Note: the PDK is modified. The flow below ran on IHP SG13G2 with a modified .lib file, in which the cells' delays, pin capacitances and power were randomly rescaled. The results are therefore not those of the original IHP SG13G2. The other PDK files (.lef, .gds, wire RC) are unchanged.

File: config.mk
export PLATFORM = ihp-sg13g2
export DESIGN_NAME = lcd_hex_feeder
export DESIGN_NICKNAME = d
export VERILOG_FILES = /design/src/rtl/lcd_hex_feeder.sv
export SDC_FILE = /design/constraint.sdc
export NUM_CORES = 1
export LEC_CHECK = 0
export ABC_AREA = 1
export BUFFER_PORTS_ARGS = -buffer_cell sg13g2_buf_2
export CAP_MARGIN = 20
export CORE_MARGIN = 24
export CORE_UTILIZATION = 50
export DETAILED_ROUTE_END_ITERATION = 10
export LIB_FILES = /design/modified/sg13g2_stdcell_typ_1p20V_25C.lib
export PLACE_DENSITY = 0.76
export SKIP_CTS_REPAIR_TIMING = 1
export SYNTH_ARGS = -nofsm -noshare
export SYNTH_HDL_FRONTEND = slang
export SYNTH_SLANG_ARGS = --single-unit
File: constraint.sdc
create_clock -name clk -period 1.3 [get_ports clk]
set_input_delay 0.26 -clock clk [delete_from_list [all_inputs] [get_ports clk]]
set_output_delay 0.26 -clock clk [all_outputs]
set_load 0.05 [all_outputs]
File: src/rtl/lcd_hex_feeder.sv
// Converts a 32-bit value to 8 ASCII hex characters and writes them to the DE2 character-LCD controller as two words.
// Define LCD_HEX_LOWERCASE_EN to emit a-f instead of A-F.
module lcd_hex_feeder #(
  parameter int ACK_TIMEOUT = 255,
  parameter int TO_W        = 8
) (
  input  logic        clk,
  input  logic        rst,
  input  logic [31:0] in_data,
  input  logic        in_valid,
  output logic        in_ready,
  input  logic        lcd_available,
  output logic [31:0] lcd_data,
  output logic        lcd_selectCD,
  output logic        lcd_enableWriting,
  output logic        busy,
  output logic        done,
  output logic        timeout_err
);

  typedef enum logic [2:0] {
    IDLE,
    SEND_HI,
    ACK_HI,
    SEND_LO,
    ACK_LO,
    FIN
  } StateT;

  StateT           state;
  StateT           nextState;
  logic [15:0]     dataLo;
  logic [TO_W-1:0] ackCnt;
  logic            ackExpired;

  function automatic logic [7:0] hexChar(input logic [3:0] n);
    if (n <= 4'd9) begin
      return 8'h30 + {4'h0, n};
    end
`ifdef LCD_HEX_LOWERCASE_EN
    return 8'h57 + {4'h0, n};
`else
    return 8'h37 + {4'h0, n};
`endif
  endfunction

  function automatic logic [31:0] toAscii(input logic [15:0] v);
    return {hexChar(v[15:12]), hexChar(v[11:8]), hexChar(v[7:4]), hexChar(v[3:0])};
  endfunction

  assign ackExpired = (ackCnt == TO_W'(ACK_TIMEOUT - 1));

  always_ff @(posedge clk or negedge rst) begin
    if (!rst) begin
      state <= IDLE;
    end else begin
      state <= nextState;
    end
  end

  // An acknowledge (available low) takes priority over a timeout expiring in the same cycle.
  always_comb begin
    nextState = state;
    case (state)
      IDLE:    if (in_valid) nextState = SEND_HI;
      SEND_HI: if (lcd_available) nextState = ACK_HI;
      ACK_HI: begin
        if (!lcd_available) nextState = SEND_LO;
        else if (ackExpired) nextState = IDLE;
      end
      SEND_LO: if (lcd_available) nextState = ACK_LO;
      ACK_LO: begin
        if (!lcd_available) nextState = FIN;
        else if (ackExpired) nextState = IDLE;
      end
      FIN:     nextState = IDLE;
      default: nextState = IDLE;
    endcase
  end

  // lcd_data only changes on accept or on the HI acknowledge, so it is stable while the controller latches it.
  always_ff @(posedge clk or negedge rst) begin
    if (!rst) begin
      lcd_data    <= '0;
      dataLo      <= '0;
      timeout_err <= 1'b0;
      ackCnt      <= '0;
    end else begin
      case (state)
        IDLE: begin
          if (in_valid) begin
            dataLo      <= in_data[15:0];
            lcd_data    <= toAscii(in_data[31:16]);
            timeout_err <= 1'b0;
          end
        end
        SEND_HI, SEND_LO: begin
          ackCnt <= '0;
        end
        ACK_HI: begin
          if (!lcd_available) lcd_data <= toAscii(dataLo);
          else if (ackExpired) timeout_err <= 1'b1;
          else ackCnt <= ackCnt + 1'b1;
        end
        ACK_LO: begin
          if (lcd_available) begin
            if (ackExpired) timeout_err <= 1'b1;
            else ackCnt <= ackCnt + 1'b1;
          end
        end
        default: begin
        end
      endcase
    end
  end

  always_comb begin
    in_ready          = (state == IDLE);
    busy              = (state != IDLE);
    done              = (state == FIN);
    lcd_selectCD      = 1'b1;
    lcd_enableWriting = ((state == SEND_HI) || (state == SEND_LO)) && lcd_available;
  end

endmodule

File: ihp-sg13g2_excerpts/config.mk
# Some lines of ihp-sg13g2/config.mk
# The design's config.mk overrides what is set with ?=.
export DONT_USE_CELLS += \
sg13g2_lgcp_1 \
sg13g2_sighold \
sg13g2_slgcp_1 \
sg13g2_dfrbp_2
export IO_PLACER_V ?= Metal2
export IO_PLACER_H ?= Metal3
export MIN_ROUTING_LAYER    ?= Metal2
export MAX_ROUTING_LAYER    ?= Metal5
File: ihp-sg13g2_excerpts/tech.lef
# Some lines of ihp-sg13g2/lef/sg13g2_tech.lef
LAYER Metal1
  TYPE ROUTING ;
  DIRECTION HORIZONTAL ;
  PITCH 0.42 ;
  WIDTH 0.16 ;
END Metal1
LAYER Metal2
  TYPE ROUTING ;
  DIRECTION VERTICAL ;
  PITCH 0.48 ;
  WIDTH 0.20 ;
END Metal2
LAYER Metal3
  TYPE ROUTING ;
  DIRECTION HORIZONTAL ;
  PITCH 0.42 ;
  WIDTH 0.20 ;
END Metal3
LAYER Metal4
  TYPE ROUTING ;
  DIRECTION VERTICAL ;
  PITCH 0.48 ;
  WIDTH 0.20 ;
END Metal4
LAYER Metal5
  TYPE ROUTING ;
  DIRECTION HORIZONTAL ;
  PITCH 0.42 ;
  WIDTH 0.20 ;
END Metal5
# Some lines of ihp-sg13g2/lef/sg13g2_stdcell.lef
SITE CoreSite
  CLASS CORE ;
  SIZE 0.48 BY 3.78 ;
END CoreSite
File: ihp-sg13g2_excerpts/setRC.tcl
# Some lines of ihp-sg13g2/setRC.tcl
# kohm/um and pF/um, for estimates until the routed wires are extracted.
set_layer_rc -layer Metal2 -resistance 2.53519E-03 -capacitance 1.69121E-04
set_layer_rc -layer Metal3 -resistance 1.54329E-03 -capacitance 1.82832E-04
set_layer_rc -layer Metal4 -resistance 6.31424E-04 -capacitance 1.66454E-04
set_layer_rc -layer Metal5 -resistance 6.84051E-04 -capacitance 8.57431E-05
set_wire_rc -signal -resistance 2.07259E-03 -capacitance 1.73072E-04
set_wire_rc -clock -resistance 2.48603E-03 -capacitance 1.44812E-04
File: ihp-sg13g2_excerpts/modified/cells.lib
/* Modified .lib (not the original IHP SG13G2 values) */
/* An excerpt, not the whole library; the values are the modified ones that the flow read. It holds,
   for a selection of cell families, the type with the most instances after synthesis (run 1). It
   also covers part of the worst setup path after layout (run 1). Delay tables are given for some
   arcs of that path, cut to the rows and columns near its slews and loads. Where several tables fit
   an arc's edges, the slowest sets its delay; tables that set no delay on this path are left out.
   Further tables are examples, with their first few index points only. Everything else is left out.
   */
/* /design/modified/sg13g2_stdcell_typ_1p20V_25C.lib (modified) */
library (sg13g2_stdcell_typ_1p20V_25C) {
  delay_model : table_lookup;
  capacitive_load_unit (1,pf);
  leakage_power_unit : "1pW";
  time_unit : "1ns";
  voltage_unit : "1V";
  nom_voltage : 1.2;
  power_lut_template (POWER_7x7ds1) {
    variable_1 : input_transition_time;
    variable_2 : total_output_net_capacitance;
  }
  lu_table_template (TIMING_DELAY_7x7ds1) {
    variable_1 : input_net_transition;
    variable_2 : total_output_net_capacitance;
  }
  power_lut_template (passive_POWER_7x1ds1) {
    variable_1 : input_transition_time;
  }
  cell (sg13g2_a21oi_1) {
    area : 9.072;
    cell_leakage_power : 127.069;
    pin (Y) {
      direction : "output";
      function : "!((A1*A2)+B1)";
      timing () {
        related_pin : "A1";
        timing_sense : negative_unate;
        timing_type : combinational;
        cell_rise (TIMING_DELAY_7x7ds1) {
          index_1 ("0.0186, 0.0966, 0.174");
          index_2 ("0.001, 0.0234");
          values ( \
            "0.0938204, 0.357406", \
            "0.145296, 0.422324", \
            "0.173473, 0.476904" \
          );
        }
      }
    }
    pin (A1) {
      direction : "input";
      capacitance : 0.00310434;
      rise_capacitance : 0.0030755;
      fall_capacitance : 0.00313318;
    }
    pin (A2) {
      direction : "input";
      capacitance : 0.00314097;
      rise_capacitance : 0.00318869;
      fall_capacitance : 0.00309325;
    }
    pin (B1) {
      direction : "input";
      capacitance : 0.00296464;
      rise_capacitance : 0.00303726;
      fall_capacitance : 0.00289202;
    }
  }
  cell (sg13g2_and3_1) {
    area : 12.7008;
    cell_leakage_power : 162.795;
    pin (X) {
      direction : "output";
      function : "(A*B*C)";
      timing () {
        related_pin : "A";
        timing_sense : positive_unate;
        timing_type : combinational;
        cell_rise (TIMING_DELAY_7x7ds1) {
          index_1 ("0.0186, 0.0966, 0.174");
          index_2 ("0.001, 0.0234, 0.039");
          values ( \
            "0.125861, 0.231711, 0.293259", \
            "0.17038, 0.276945, 0.338897", \
            "0.202789, 0.311503, 0.373485" \
          );
        }
      }
    }
    pin (A) {
      direction : "input";
      capacitance : 0.00185108;
      rise_capacitance : 0.00184588;
      fall_capacitance : 0.00185627;
    }
    pin (B) {
      direction : "input";
      capacitance : 0.00183552;
      rise_capacitance : 0.00186627;
      fall_capacitance : 0.00180477;
    }
    pin (C) {
      direction : "input";
      capacitance : 0.00184141;
      rise_capacitance : 0.00188093;
      fall_capacitance : 0.0018019;
    }
  }
  cell (sg13g2_buf_1) {
    area : 7.2576;
    cell_leakage_power : 186.436;
    pin (X) {
      direction : "output";
      function : "A";
    }
    pin (A) {
      direction : "input";
      capacitance : 0.00210495;
      rise_capacitance : 0.00213224;
      fall_capacitance : 0.00207767;
    }
  }
  cell (sg13g2_buf_8) {
    area : 23.5872;
    pin (X) {
      direction : "output";
      function : "A";
      timing () {
        related_pin : "A";
        timing_sense : positive_unate;
        timing_type : combinational;
        cell_rise (TIMING_DELAY_7x7ds1) {
          index_1 ("0.0966, 0.174, 0.3294");
          index_2 ("0.001, 0.1872");
          values ( \
            "0.142391, 0.254896", \
            "0.17978, 0.295269", \
            "0.233843, 0.356116" \
          );
        }
      }
    }
    pin (A) {
      direction : "input";
      capacitance : 0.00796618;
      rise_capacitance : 0.00809923;
      fall_capacitance : 0.00783313;
    }
  }
  cell (sg13g2_dfrbpq_1) {
    area : 48.9888;
    cell_leakage_power : 1051.66;
    pin (Q) {
      direction : "output";
      function : "IQ";
    }
    pin (CLK) {
      direction : "input";
      capacitance : 0.00191108;
      rise_capacitance : 0.00204885;
      fall_capacitance : 0.00175034;
      internal_power () {
        rise_power (passive_POWER_7x1ds1) {
          index_1 ("0.0186, 0.0966, 0.174");
          values ( \
            "0.0106049, 0.0102341, 0.0102594" \
          );
        }
      }
    }
    pin (D) {
      direction : "input";
      capacitance : 0.000979538;
      rise_capacitance : 0.000972576;
      fall_capacitance : 0.000986507;
    }
    pin (RESET_B) {
      direction : "input";
      capacitance : 0.0035098;
      rise_capacitance : 0.00351665;
      fall_capacitance : 0.00350408;
    }
    ff (IQ,IQN) {
      clear : "RESET_B'";
      clocked_on : "CLK";
      next_state : "D";
    }
  }
  cell (sg13g2_dfrbpq_2) {
    area : 50.8032;
    pin (Q) {
      direction : "output";
      function : "IQ";
      timing () {
        related_pin : "CLK";
        timing_sense : non_unate;
        timing_type : rising_edge;
        cell_fall (TIMING_DELAY_7x7ds1) {
          index_1 ("0.0186, 0.0966, 0.174");
          index_2 ("0.001, 0.0468, 0.078");
          values ( \
            "0.205159, 0.281878, 0.325", \
            "0.251379, 0.328009, 0.371178", \
            "0.282516, 0.35914, 0.402315" \
          );
        }
      }
    }
    pin (CLK) {
      direction : "input";
      capacitance : 0.00191755;
      rise_capacitance : 0.00205556;
      fall_capacitance : 0.00175654;
    }
    pin (D) {
      direction : "input";
      capacitance : 0.000982063;
      rise_capacitance : 0.000975198;
      fall_capacitance : 0.000988936;
    }
    pin (RESET_B) {
      direction : "input";
      capacitance : 0.0035402;
      rise_capacitance : 0.00354735;
      fall_capacitance : 0.00353424;
    }
    ff (IQ,IQN) {
      clear : "RESET_B'";
      clocked_on : "CLK";
      next_state : "D";
    }
  }
  cell (sg13g2_inv_1) {
    area : 5.4432;
    cell_leakage_power : 115.926;
    pin (Y) {
      direction : "output";
      function : "!(A)";
    }
    pin (A) {
      direction : "input";
      capacitance : 0.00197854;
      rise_capacitance : 0.00201425;
      fall_capacitance : 0.00194284;
    }
  }
  cell (sg13g2_inv_4) {
    area : 10.8864;
    pin (Y) {
      direction : "output";
      function : "!(A)";
      timing () {
        related_pin : "A";
        timing_sense : negative_unate;
        timing_type : combinational;
        cell_rise (TIMING_DELAY_7x7ds1) {
          index_1 ("0.174, 0.3294");
          index_2 ("0.001, 0.0936");
          values ( \
            "0.0402492, 0.16996", \
            "0.0487118, 0.224925" \
          );
        }
      }
    }
    pin (A) {
      direction : "input";
      capacitance : 0.00774256;
      rise_capacitance : 0.00788139;
      fall_capacitance : 0.00760366;
    }
  }
  cell (sg13g2_mux2_1) {
    area : 18.144;
    cell_leakage_power : 283.29;
    pin (X) {
      direction : "output";
      function : "(!S*A0)+(S*A1)";
      timing () {
        related_pin : "A0";
        timing_sense : positive_unate;
        timing_type : combinational;
        cell_rise (TIMING_DELAY_7x7ds1) {
          index_1 ("0.0186, 0.0966");
          index_2 ("0.001, 0.0234, 0.039");
          values ( \
            "0.136862, 0.2592, 0.336098", \
            "0.198384, 0.321299, 0.398364" \
          );
        }
      }
    }
    pin (A0) {
      direction : "input";
      capacitance : 0.00241908;
      rise_capacitance : 0.00245602;
      fall_capacitance : 0.00238213;
    }
    pin (A1) {
      direction : "input";
      capacitance : 0.00250961;
      rise_capacitance : 0.0025464;
      fall_capacitance : 0.00247282;
    }
    pin (S) {
      direction : "input";
      capacitance : 0.00439377;
      rise_capacitance : 0.00443403;
      fall_capacitance : 0.00435351;
    }
  }
  cell (sg13g2_nand2_1) {
    area : 7.2576;
    cell_leakage_power : 87.7452;
    pin (Y) {
      direction : "output";
      function : "!(A*B)";
      internal_power () {
        related_pin : "B";
        rise_power (POWER_7x7ds1) {
          index_1 ("0.0186, 0.0966, 0.174");
          index_2 ("0.001, 0.0234, 0.039");
          values ( \
            "0.00117007, 0.00125857, 0.00124377", \
            "0.00107857, 0.00117692, 0.00118003", \
            "0.00114835, 0.00113993, 0.00116218" \
          );
        }
      }
    }
    pin (A) {
      direction : "input";
      capacitance : 0.00219331;
      rise_capacitance : 0.00222501;
      fall_capacitance : 0.00216161;
    }
    pin (B) {
      direction : "input";
      capacitance : 0.00226337;
      rise_capacitance : 0.00235298;
      fall_capacitance : 0.00217375;
    }
  }
  cell (sg13g2_nand3_1) {
    area : 9.072;
    pin (Y) {
      direction : "output";
      function : "!(A*B*C)";
      timing () {
        related_pin : "B";
        timing_sense : negative_unate;
        timing_type : combinational;
        cell_fall (TIMING_DELAY_7x7ds1) {
          index_1 ("0.0186, 0.0966");
          index_2 ("0.001, 0.0234");
          values ( \
            "0.0725081, 0.256554", \
            "0.107849, 0.303368" \
          );
        }
      }
    }
    pin (A) {
      direction : "input";
      capacitance : 0.00218863;
      rise_capacitance : 0.00221596;
      fall_capacitance : 0.00216129;
    }
    pin (B) {
      direction : "input";
      capacitance : 0.00228721;
      rise_capacitance : 0.00236733;
      fall_capacitance : 0.00220709;
    }
    pin (C) {
      direction : "input";
      capacitance : 0.00226417;
      rise_capacitance : 0.00235619;
      fall_capacitance : 0.00217215;
    }
  }
  cell (sg13g2_nor2_1) {
    area : 7.2576;
    cell_leakage_power : 174.969;
    pin (Y) {
      direction : "output";
      function : "!(A+B)";
    }
    pin (A) {
      direction : "input";
      capacitance : 0.0026758;
      rise_capacitance : 0.00265072;
      fall_capacitance : 0.00270088;
    }
    pin (B) {
      direction : "input";
      capacitance : 0.00256877;
      rise_capacitance : 0.00263364;
      fall_capacitance : 0.0025039;
    }
  }
  cell (sg13g2_nor2_2) {
    area : 10.8864;
    pin (Y) {
      direction : "output";
      function : "!(A+B)";
      timing () {
        related_pin : "A";
        timing_sense : negative_unate;
        timing_type : combinational;
        cell_rise (TIMING_DELAY_7x7ds1) {
          index_1 ("0.0186, 0.0966");
          index_2 ("0.001, 0.0234, 0.039");
          values ( \
            "0.0567282, 0.152932, 0.218246", \
            "0.0903285, 0.197133, 0.263593" \
          );
        }
      }
    }
    pin (A) {
      direction : "input";
      capacitance : 0.00510692;
      rise_capacitance : 0.00506669;
      fall_capacitance : 0.00514716;
    }
    pin (B) {
      direction : "input";
      capacitance : 0.0049318;
      rise_capacitance : 0.00506099;
      fall_capacitance : 0.00480261;
    }
  }
  cell (sg13g2_o21ai_1) {
    area : 9.072;
    cell_leakage_power : 211.489;
    pin (Y) {
      direction : "output";
      function : "!((A1+A2)*B1)";
      timing () {
        related_pin : "B1";
        timing_sense : negative_unate;
        timing_type : combinational;
        when : "(!A1 * A2)";
        cell_rise (TIMING_DELAY_7x7ds1) {
          index_1 ("0.0966, 0.174, 0.3294");
          index_2 ("0.001, 0.0234, 0.039");
          values ( \
            "0.0569909, 0.167872, 0.228776", \
            "0.071264, 0.209133, 0.275026", \
            "0.0914931, 0.275397, 0.355602" \
          );
        }
      }
      internal_power () {
        related_pin : "B1";
        rise_power (POWER_7x7ds1) {
          index_1 ("0.0186, 0.0966");
          index_2 ("0.001, 0.0234");
          values ( \
            "0.00110473, 0.00143974", \
            "0.00100468, 0.00128577" \
          );
        }
      }
    }
    pin (A1) {
      direction : "input";
      capacitance : 0.00300068;
      rise_capacitance : 0.00308312;
      fall_capacitance : 0.00291824;
    }
    pin (A2) {
      direction : "input";
      capacitance : 0.00297313;
      rise_capacitance : 0.00313951;
      fall_capacitance : 0.00280676;
    }
    pin (B1) {
      direction : "input";
      capacitance : 0.00285657;
      rise_capacitance : 0.00293666;
      fall_capacitance : 0.00277648;
    }
  }
  cell (sg13g2_tiehi) {
    area : 7.2576;
    cell_leakage_power : 117.874;
    pin (L_HI) {
      direction : "output";
      function : "1";
    }
  }
  cell (sg13g2_xor2_1) {
    area : 14.5152;
    cell_leakage_power : 295.707;
    pin (X) {
      direction : "output";
      function : "(A^B)";
      timing () {
        related_pin : "A";
        timing_sense : non_unate;
        timing_type : combinational;
        cell_rise (TIMING_DELAY_7x7ds1) {
          index_1 ("0.0186, 0.0966");
          index_2 ("0.001, 0.0234");
          values ( \
            "0.0745823, 0.242147", \
            "0.110921, 0.284184" \
          );
        }
      }
    }
    pin (A) {
      direction : "input";
      capacitance : 0.00384933;
      rise_capacitance : 0.00389515;
      fall_capacitance : 0.00380351;
    }
    pin (B) {
      direction : "input";
      capacitance : 0.00344086;
      rise_capacitance : 0.00349524;
      fall_capacitance : 0.00338648;
    }
  }
}
(results with the modified .lib)
# Word level (Yosys, flattened, before mapping)
# Cells that the tools add are included.
dict set report classes {
  add_sub_neg 17
  n_reduce_logical 14
  order_cmp 8
  eq_ne 13
  mux 57
}
# op n
set op_table {}
lappend op_table {{two-way mux 8 bit} 18}
lappend op_table {{adder 6 x 4 -> 7 bit, first input constant} 16}
lappend op_table {{two-way mux 32 bit} 2}
lappend op_table {{case mux 32 bit (2 select lines)} 1}
lappend op_table {{<= comparator 4 bit, second input constant} 8}
lappend op_table {{two-way mux 1 bit} 27}
lappend op_table {{two-way mux 3 bit} 6}
lappend op_table {{case mux 8 bit (2 select lines)} 1}
lappend op_table {{case mux 3 bit (5 select lines)} 1}
lappend op_table {{inequality test 2 bit, second input constant} 5}
lappend op_table {{AND reduction 3 bit} 3}
lappend op_table {{adder 8 x 1 -> 8 bit, second input constant} 1}
lappend op_table {{equality test 8 bit, second input constant} 1}
lappend op_table {{equality test 3 x 2 -> 1 bit, second input constant} 2}
lappend op_table {{equality test 3 bit, second input constant} 2}
lappend op_table {{nonzero test 2 bit} 3}
lappend op_table {{inequality test 2 x 1 -> 1 bit, second input constant} 2}
lappend op_table {{AND reduction 4 bit} 1}
lappend op_table {{OR reduction 2 bit} 2}
lappend op_table {{equality test 3 x 1 -> 1 bit, second input constant} 1}
lappend op_table {{logical NOT 3 bit} 1}
lappend op_table {{nonzero test 3 bit} 1}
lappend op_table {{case mux 1 bit (2 select lines)} 1}
lappend op_table {{AND reduction 2 bit} 1}
lappend op_table {{other kinds (2)} 2}
dict set report totals {
  regBits 60
  word_cells 114
  in_bits 36
  out_inout_bits 38
}

# Logic depth before layout (Yosys ltp)
# Gate-level depths: netlist (run 1).
dict set report depth {
  ltp_word 7
  ltp_mapped 10
  depth_no_buf 10
}

# Least setup slack after synthesis (run 1)
# Ideal clock, no wire load.
dict set report synth_timing {
  path_kind {reg-to-reg}
  startpoint {register state[2]}
  endpoint {register lcd_data[14]}
  setup_ps 159
  stages_incl_launch_ff 11
  required_ps 1141
  slack_ps -347
  n_path_buf 3
  arrival_time_ps 1488
  period_less_slack_ps 1647
  cell_sequence {dfrbpq_1 -> nor2_2 -> nand2_2 -> inv_2 -> nand2_2 -> buf_8 -> nand2_2 -> inv_4 -> buf_16 -> buf_16 -> o21ai_1}
}
dict set report synth_via {
  elab_chain_len 3
  elab_cells_between_ends 7
  cone_classes {eq/ne: 3; mux: 1; reduce/logical: 3}
}
# item line
set synth_lines {}
lappend synth_lines {{start, declared} 30} ;# StateT state;
lappend synth_lines {{start signal, assigned} 57} ;# state <= nextState;
lappend synth_lines {{logical NOT 3 bit *} --}
lappend synth_lines {{via in_ready} 11} ;# output logic in_ready,
lappend synth_lines {{inequality test 2 bit (no source line) / nonzero test 2 bit (equally long branches)} --}
lappend synth_lines {{AND reduction 3 bit (no source line)} --}
lappend synth_lines {{end signal, assigned} 93} ;# lcd_data <= toAscii(in_data[31:16]);
lappend synth_lines {{end signal, assigned} 101} ;# if (!lcd_available) lcd_data <= toAscii(dataLo);
lappend synth_lines {{end, declared} 13} ;# output logic [31:0] lcd_data,
# Mark *: on every way through the listed nets, which the timed path passes. The rest lies on a longest branch.
# A chain may end at the register's enable or synchronous reset.

# Worst setup path in the final report (run 1)
dict set report layout_timing {
  startpoint {register state[0]}
  endpoint {register lcd_data[16]}
}
dict set report layout_via {
  elab_chain_len 3
  elab_cells_between_ends 7
  cone_classes {eq/ne: 3; mux: 1; reduce/logical: 3}
}
# item line
set layout_lines {}
lappend layout_lines {{equality test 3 x 2 -> 1 bit / logical NOT 3 bit (equally long branches)} 89} ;# case (state)
lappend layout_lines {{inequality test 2 bit (no source line) / nonzero test 2 bit (equally long branches)} --}
lappend layout_lines {{AND reduction 3 bit (no source line)} --}
# Several ways; a longest one is shown, not always the timed one.

# Cells and area after synthesis (run 1), for the excerpt's cell types
# lib_cell n area_um2
set synth_cells_by_type {}
lappend synth_cells_by_type {nand2_1 78 566.1}
lappend synth_cells_by_type {o21ai_1 74 671.3}
lappend synth_cells_by_type {inv_1 65 353.8}
lappend synth_cells_by_type {dfrbpq_1 52 2547.4}
lappend synth_cells_by_type {nor2_1 23 166.9}
lappend synth_cells_by_type {nand3_1 21 190.5}
lappend synth_cells_by_type {a21oi_1 12 108.9}
lappend synth_cells_by_type {buf_1 10 72.6}
lappend synth_cells_by_type {mux2_1 7 127.0}
lappend synth_cells_by_type {xor2_1 4 58.1}
lappend synth_cells_by_type {buf_8 3 70.8}
lappend synth_cells_by_type {and3_1 1 12.7}
lappend synth_cells_by_type {inv_4 1 10.9}
lappend synth_cells_by_type {nor2_2 1 10.9}
lappend synth_cells_by_type {tiehi 1 7.3}
lappend synth_cells_by_type {{other types (13)} 41 506.2}
lappend synth_cells_by_type {total 394 5481.3}

# Cell delays on the worst setup path of the routed design (run 1)
# Loads are pin plus wire capacitance. Wire resistance can move a delay away from a plain table lookup.
dict set report layout_path_start {
  path_kind {reg-to-reg}
  launch_clk_at_ns 0.3724
}
# lib_cell pins edges input_wire_delay_ns input_slew_ns fanout output_load_pF arc_delay_ns
set layout_arcs {}
lappend layout_arcs {dfrbpq_2 {CLK to Q} {rise to fall} 0.0000 0.0737 4 0.0165 0.2636}
lappend layout_arcs {nor2_2 {A to Y} {fall to rise} 0.0002 0.0468 2 0.0141 0.1274}
lappend layout_arcs {nand2_2 {A to Y} {rise to fall} 0.0002 0.1116 5 0.0362 0.2002}
lappend layout_arcs {inv_4 {A to Y} {fall to rise} 0.0006 0.1774 3 0.0265 0.0762}
lappend layout_arcs {nand2_2 {A to Y} {rise to fall} 0.0003 0.0617 1 0.0057 0.0691}
lappend layout_arcs {nand2_2 {B to Y} {fall to rise} 0.0000 0.0498 5 0.0631 0.1765}
lappend layout_arcs {buf_8 {A to X} {rise to rise} 0.0016 0.1899 6 0.0248 0.2001}
lappend layout_arcs {nand3_1 {B to Y} {rise to fall} 0.0002 0.0507 1 0.0087 0.1516}
lappend layout_arcs {o21ai_1 {B1 to Y} {fall to rise} 0.0001 0.1410 1 0.0044 0.0844}
dict set report layout_path_end {
  arrival_time_ns 1.7248
  required_ns 1.5076
  slack_ns -0.2172
}

(results with the modified .lib)
==> results.sh, run 1 <==
export IMPL_status="finished, violations left"
export IMPL_violations="negative setup slack"
export IMPL_drt_iter0_drc=270
export IMPL_synth_warnings=1
export IMPL_setup_viol=54
export IMPL_rsz0062_at_grt="true"
export IMPL_clk_latency_ns=0.37
export IMPL_syn_avg_cell_area_um2=13.91
export IMPL_gp_congestion=0.5367
export IMPL_grt_pass1_vias=2771
export IMPL_hold_ws_ns=0.1532
export IMPL_cp_data_arrival_time_ns=1.72
export IMPL_crit_type="reg -> reg"
export IMPL_required_ns=1.51
export IMPL_grt_ovfl_total=0
export IMPL_fanout_violations=0
export IMPL_drc=0
export IMPL_hold_viol=0
export IMPL_diodes=0
export IMPL_setup_slack_ns=-0.2172
export IMPL_synth_largest_area_cell="dfrbpq_1"
export IMPL_reg2reg_depth=8
export IMPL_grt_pass1_wl_mm=17.25
export IMPL_p_per_area_mw_per_mm2=971.8
export IMPL_slew_headroom=0.8837
export IMPL_ir_drop_mv=9.365
export IMPL_cts_clk_slew_worst_paths_ns=0.07
export IMPL_antenna_left=0
export IMPL_startpoint="state[0]$_DFFE_PN0P_"
export IMPL_hpwl_mm=9.094
export IMPL_clock_skew_ns=0.01136
export IMPL_hp_class="in -> reg"
export IMPL_leakage_nw=512.9
export IMPL_vias=3008
export IMPL_clock_fmax_ghz=0.6591
export IMPL_num_rows=27
export IMPL_end_kind="flop"
export IMPL_cts_tree="done"
export IMPL_maxCapViolCount=0
export IMPL_slew_viol_final=0
export IMPL_grtUsageTotal=0.06523
export IMPL_htree_levels=3
export IMPL_final_nets=558
export IMPL_min_delay_path_depth=3
export IMPL_fp_dieW_um=152.7
export IMPL_via_per_inst=5.708
export IMPL_regArea_mm2=0.002558
export IMPL_start_util=0.5133
export IMPL_worstReg2RegStart="state[0]$_DFFE_PN0P_"
export IMPL_die_area_mm2=0.02332
export IMPL_io_buffer_count=68
export IMPL_routedWlPerCell_um=23.96
export IMPL_final_min_clock_period_ns=1.517
export IMPL_drive_above_1_share=0.3416
export IMPL_synthesis_area_mm2=0.005481
export IMPL_synth_cell_types=28
export IMPL_multi_input_area_mm2=0.002395
export IMPL_ys_seq_area_frac=0.4647
export IMPL_core_area_mm2=0.01068
export IMPL_synth_area_leaders="dfrbpq_1 (46%), o21ai_1 (12%), nand2_1 (10%)"
export IMPL_total_power_mw=7.198
export IMPL_postSynthCellCount=394
export IMPL_antenna_found_initial=0
export IMPL_firstDrtPassIters=4
export IMPL_clock_sinks=52
export IMPL_worst_pin_slew_ns=0.2916
export IMPL_grt_max_degree=9
export IMPL_clockBufferDepth=2
export IMPL_startpoint_type="flop"
export IMPL_path_max_fanout=6
export IMPL_cts_buffers=9
export IMPL_n_tap_cell=0
export IMPL_boundaryPins=74
export IMPL_cts_root_buf="buf_4"
export IMPL_synth_top_area_share=0.4647
export IMPL_worstHoldStart="in_data[14]"
export IMPL_wl_mm=12.63
export IMPL_area_growth_pct=35.12
export IMPL_ys_seq_elements=52
export IMPL_n_fill_cell=499
export IMPL_fp_dieH_um=152.7
export IMPL_min_period_over_period=1.167
[metrics by stage]
step / utilization / TNS, ns / area, um^2 / setup slack (ns) / std cells
3_3_place_gp: 0.5957 / -0.1363 / 6361 / -0.03811 / 499
4_1_cts: 0.6115 / -3.507 / 6530 / -0.3393 / 515
6_report: 0.6935 / -5.192 / 7406 / -0.2172 / 527
2_1_floorplan: - / -7.561 / 5534 / -0.2507 / 397
3_5_place_dp: 0.5957 / -1.409 / 6361 / -0.1201 / 499
5_1_grt: 0.6935 / -10.29 / 7406 / -0.3071 / 527
[sequential cells by signal, indices dropped and copies added, names as in the netlist]
register	count
timeout_err	1
lcd_data	24
dataLo	16
state	3
ackCnt	8
[Yosys cell counts (all sizes together)]
| library cell | number |
|---|---|
| nand3 | 21 |
| nor2b | 3 |
| nand2b | 3 |
| nand2 | 82 |
| tiehi | 1 |
| a21oi | 12 |
| buf | 22 |
| nor3 | 9 |
| inv | 69 |
| nor2 | 24 |
| o21ai | 74 |
| nand4 | 4 |
| xnor2 | 3 |
| dfrbpq | 52 |
| mux2 | 7 |
| and3 | 1 |
| xor2 | 4 |
| tielo | 1 |
| nand3b | 2 |
[layout make-up]
class / instances / share of cell area
timing repair buffer: 136 / 0.2472
clock buffer: 9 / 0.01764
clock inverter: 7 / 0.005145
multi-input combinational: 249 / 0.3234
sequential: 52 / 0.3454
tie: 5 / 0.004900
inverter: 69 / 0.05634
[critical path: stages (launching register included)]
cell,delay (ns)
dfrbpq_2,0.26
nor2_2,0.13
nand2_2,0.20
inv_4,0.08
nand2_2,0.07
nand2_2,0.18
buf_8,0.20
nand3_1,0.15
o21ai_1,0.08
[routing by layer]
layer   global-route usage  up-vias  wire length, um
Metal5                   0        -                0
Metal2              0.1677     1347             6707
Metal3              0.1001      109             5197
Metal4           0.0009682        0              721
Metal1                   -     1552                -
[cells by family (layout without fill, tap and decap cells)]
logic type,Yosys count,in the layout,share of synthesized area
compound gates,86,86,0.1423
xor+xnor,7,7,0.01854
buf+inv,91,221,0.1278
flops,52,52,0.4647
mux,7,7,0.02317
other cells,2,5,0.002648
simple gates,149,149,0.2208
[placed cells by master, fill, tap and decap left out, drive strengths merged]
cell and instances:
a21oi 12, and3 1, buf 145, dfrbpq 52, inv 76, mux2 7, nand2 82, nand2b 3
nand3 21, nand3b 2, nand4 4, nor2 24, nor2b 3, nor3 9, o21ai 74, tiehi 1
tielo 4, xnor2 3, xor2 4
[report_power, final]
group | internal [mW] | switching (mW) | total (mW)
Combinational | 1.22 | 2.26 | 3.48
Clock | 0.168 | 0.304 | 0.472
Sequential | 2.97 | 0.281 | 3.25
[path summary, 6_finish.rpt]
kind                                       endpoint  slack, ns
max                        lcd_data[16]$_DFFE_PN0P_      -0.22
max reg2reg                lcd_data[16]$_DFFE_PN0P_      -0.22
min in group asynchronous  lcd_data[14]$_DFFE_PN0P_       0.23
max in group asynchronous   lcd_data[0]$_DFFE_PN0P_       0.59
min reg2reg                 lcd_data[1]$_DFFE_PN0P_       0.37
min                          dataLo[14]$_DFFE_PN0P_       0.15
(Power assumes the default switching activity.)
==> inputs of run 2 (changes only) <==
- clock period: 1.3 -> 1.2 ns (I/O delays scaled with it)
(results with the modified .lib)
==> results.sh, run 2 (same netlist as run 1, synthesis figures left out) <==
export IMPL_min_to="dataLo[0]$_DFFE_PN0P_"
export IMPL_startpoint_type="flop"
export IMPL_required_ns=0.96
export IMPL_final_common_cell="o21ai_1"
export IMPL_antenna_found_initial=0
export IMPL_wl_mm=11.78
export IMPL_rsz0062_at_grt="true"
export IMPL_wl_metal3_mm=4.963
export IMPL_reg_largest_list="lcd_data: 24 flops, dataLo: 16 flops, ackCnt: 8 flops"
export IMPL_reg2reg_depth=9
export IMPL_startpoint="state[2]$_DFFE_PN0P_"
export IMPL_cts_root_buf="buf_4"
export IMPL_multi_input_area_mm2=0.002419
export IMPL_grt_pass1_wl_mm=16.96
export IMPL_clockBufferDepth=2
export IMPL_slew_headroom=0.8836
export IMPL_clock_sinks=52
export IMPL_metal4RoutedLength_um=465
export IMPL_regArea_mm2=0.002558
export IMPL_hpwl_mm=9.077
export IMPL_min_period_over_period=1.274
export IMPL_intPower_mw=4.696
export IMPL_die_area_mm2=0.02332
export IMPL_leakage_nw=498.2
export IMPL_drt_iter0_drc=208
export IMPL_worstHoldStart="in_data[0]"
export IMPL_final_cell_count_no_fill=545
export IMPL_cp_data_arrival_time_ns=1.29
export IMPL_dpl_cell_area_mm2=0.006472
export IMPL_end_kind="primary output"
export IMPL_grt_max_degree=9
export IMPL_firstDrtPassIters=4
export IMPL_grt_ovfl_total=0
export IMPL_grt_pass1_vias=2786
export IMPL_area_growth_pct=36.54
export IMPL_p_comb_frac=0.479
export IMPL_final_area_mm2=0.007484
export IMPL_r2r_slack_ns=-0.25
export IMPL_violations="negative setup slack"
export IMPL_utilization=0.7008
export IMPL_cts_clk_slew_worst_paths_ns=0.07
export IMPL_hp_class="in -> reg"
export IMPL_maxCapViolCount=0
export IMPL_slew_viol_final=0
export IMPL_io_buffer_count=68
export IMPL_hold_ws_ns=0.1398
export IMPL_via_per_inst=5.473
export IMPL_final_min_clock_period_ns=1.529
export IMPL_final_nets=576
export IMPL_drive_above_1_share=0.3376
export IMPL_post_place_ws_ns=-0.1951
export IMPL_fanout_violations=0
export IMPL_clock_fmax_ghz=0.6542
export IMPL_min_delay_path_depth=3
export IMPL_n_tap_cell=0
export IMPL_core_area_mm2=0.01068
export IMPL_ir_drop_mv=9.303
export IMPL_metal2_length_mm=6.346
export IMPL_setup_slack_ns=-0.3286
export IMPL_num_rows=27
export IMPL_switching_share=0.3899
export IMPL_largest_reg_flops=24
export IMPL_cts_tree="done"
export IMPL_path_max_fanout=3
export IMPL_antenna_left=0
export IMPL_final_cell_mix="o21ai_1 (74), inv_1 (67), buf_2 (67)"
export IMPL_grtUsageTotal=0.06354
export IMPL_dp_cells=512
export IMPL_regMostFlops="lcd_data"
export IMPL_rr_endpoint="lcd_data[18]$_DFFE_PN0P_"
export IMPL_setup_viol=56
export IMPL_routedWlPerCell_um=21.61
export IMPL_worstReg2RegStart="state[0]$_DFFE_PN0P_"
export IMPL_diodes=0
export IMPL_start_util=0.5133
export IMPL_clock_skew_ns=0.01106
export IMPL_fp_dieW_um=152.7
export IMPL_switchingPower_mw=3.001
export IMPL_cts_buffers=9
export IMPL_hold_viol=0
export IMPL_htree_levels=3
export IMPL_boundaryPins=74
export IMPL_p_per_area_mw_per_mm2=1029
export IMPL_gp_congestion=0.5326
export IMPL_crit_type="reg -> out"
export IMPL_fp_dieH_um=152.7
export IMPL_drc=0
export IMPL_vias=2983
export IMPL_seq_power_share=0.456
export IMPL_status="finished, violations left"
export IMPL_n_fill_cell=496
export IMPL_clk_latency_ns=0.37
export IMPL_p_clk_frac=0.065
export IMPL_worst_pin_slew_ns=0.2917
## run 2: cell count changes in the layout (fill, tap and decap cells not counted), moves of 2 or more
cell     before  now
buf_8        25   21
nand2_1      51   44
buf_4        10   15
nand2_2      31   38
buf_1        34   53
inv_1        65   67
## run 2: worst max-delay path, cell delays in order, from the launching register on
cell,delay [ns]
dfrbpq_2,0.26
buf_1,0.13
nor2_2,0.11
buf_1,0.17
nand2_2,0.08
inv_2,0.04
buf_8,0.13
## run 2: power groups by stage
stage / clock network, mW / registers, mW / logic, mW
after global routing: 0.573 / 3.57 / 4.07
after CTS: 0.518 / 3.49 / 2.93
after detailed placement: 0 / 3.53 / 2.92
final: 0.498 / 3.51 / 3.69
after global placement: 0 / 3.51 / 2.85
after floorplan: 0 / 4.04 / 1.52
## run 2: per-stage QoR
stage / TNS (ns) / power [mW]
3_5_place_dp: -3.855 / 6.449
6_report: -7.128 / 7.698
2_1_floorplan: -11.66 / 5.565
3_3_place_gp: -2.117 / 6.366
4_1_cts: -6.905 / 6.931
5_1_grt: -12.69 / 8.213
## run 2: area by class of cell
type / instances / share of cell area
Sequential cell: 52 / 0.3418
Multi-Input combinational cell: 249 / 0.3232
Timing Repair Buffer: 154 / 0.2528
Inverter: 69 / 0.05479
Clock buffer: 9 / 0.01745
Clock inverter: 7 / 0.005091
Tie cell: 5 / 0.004848
## run 2: worst max-delay path by stage
stage,to
5_1_grt,lcd_enableWriting
3_5_place_dp,lcd_data[26]$_DFFE_PN0P_
2_1_floorplan,lcd_data[18]$_DFFE_PN0P_
6_report,lcd_enableWriting
4_1_cts,lcd_enableWriting
3_3_place_gp,lcd_data[25]$_DFFE_PN0P_
## run 2: layer usage
metal   share of wire  vias to the layer above  global-route usage
Metal4          0.039                        0           0.0005809
Metal5              0                        -                   0
Metal2           0.54                     1307              0.1590
Metal1              -                     1586                   -
Metal3           0.42                       90              0.1012
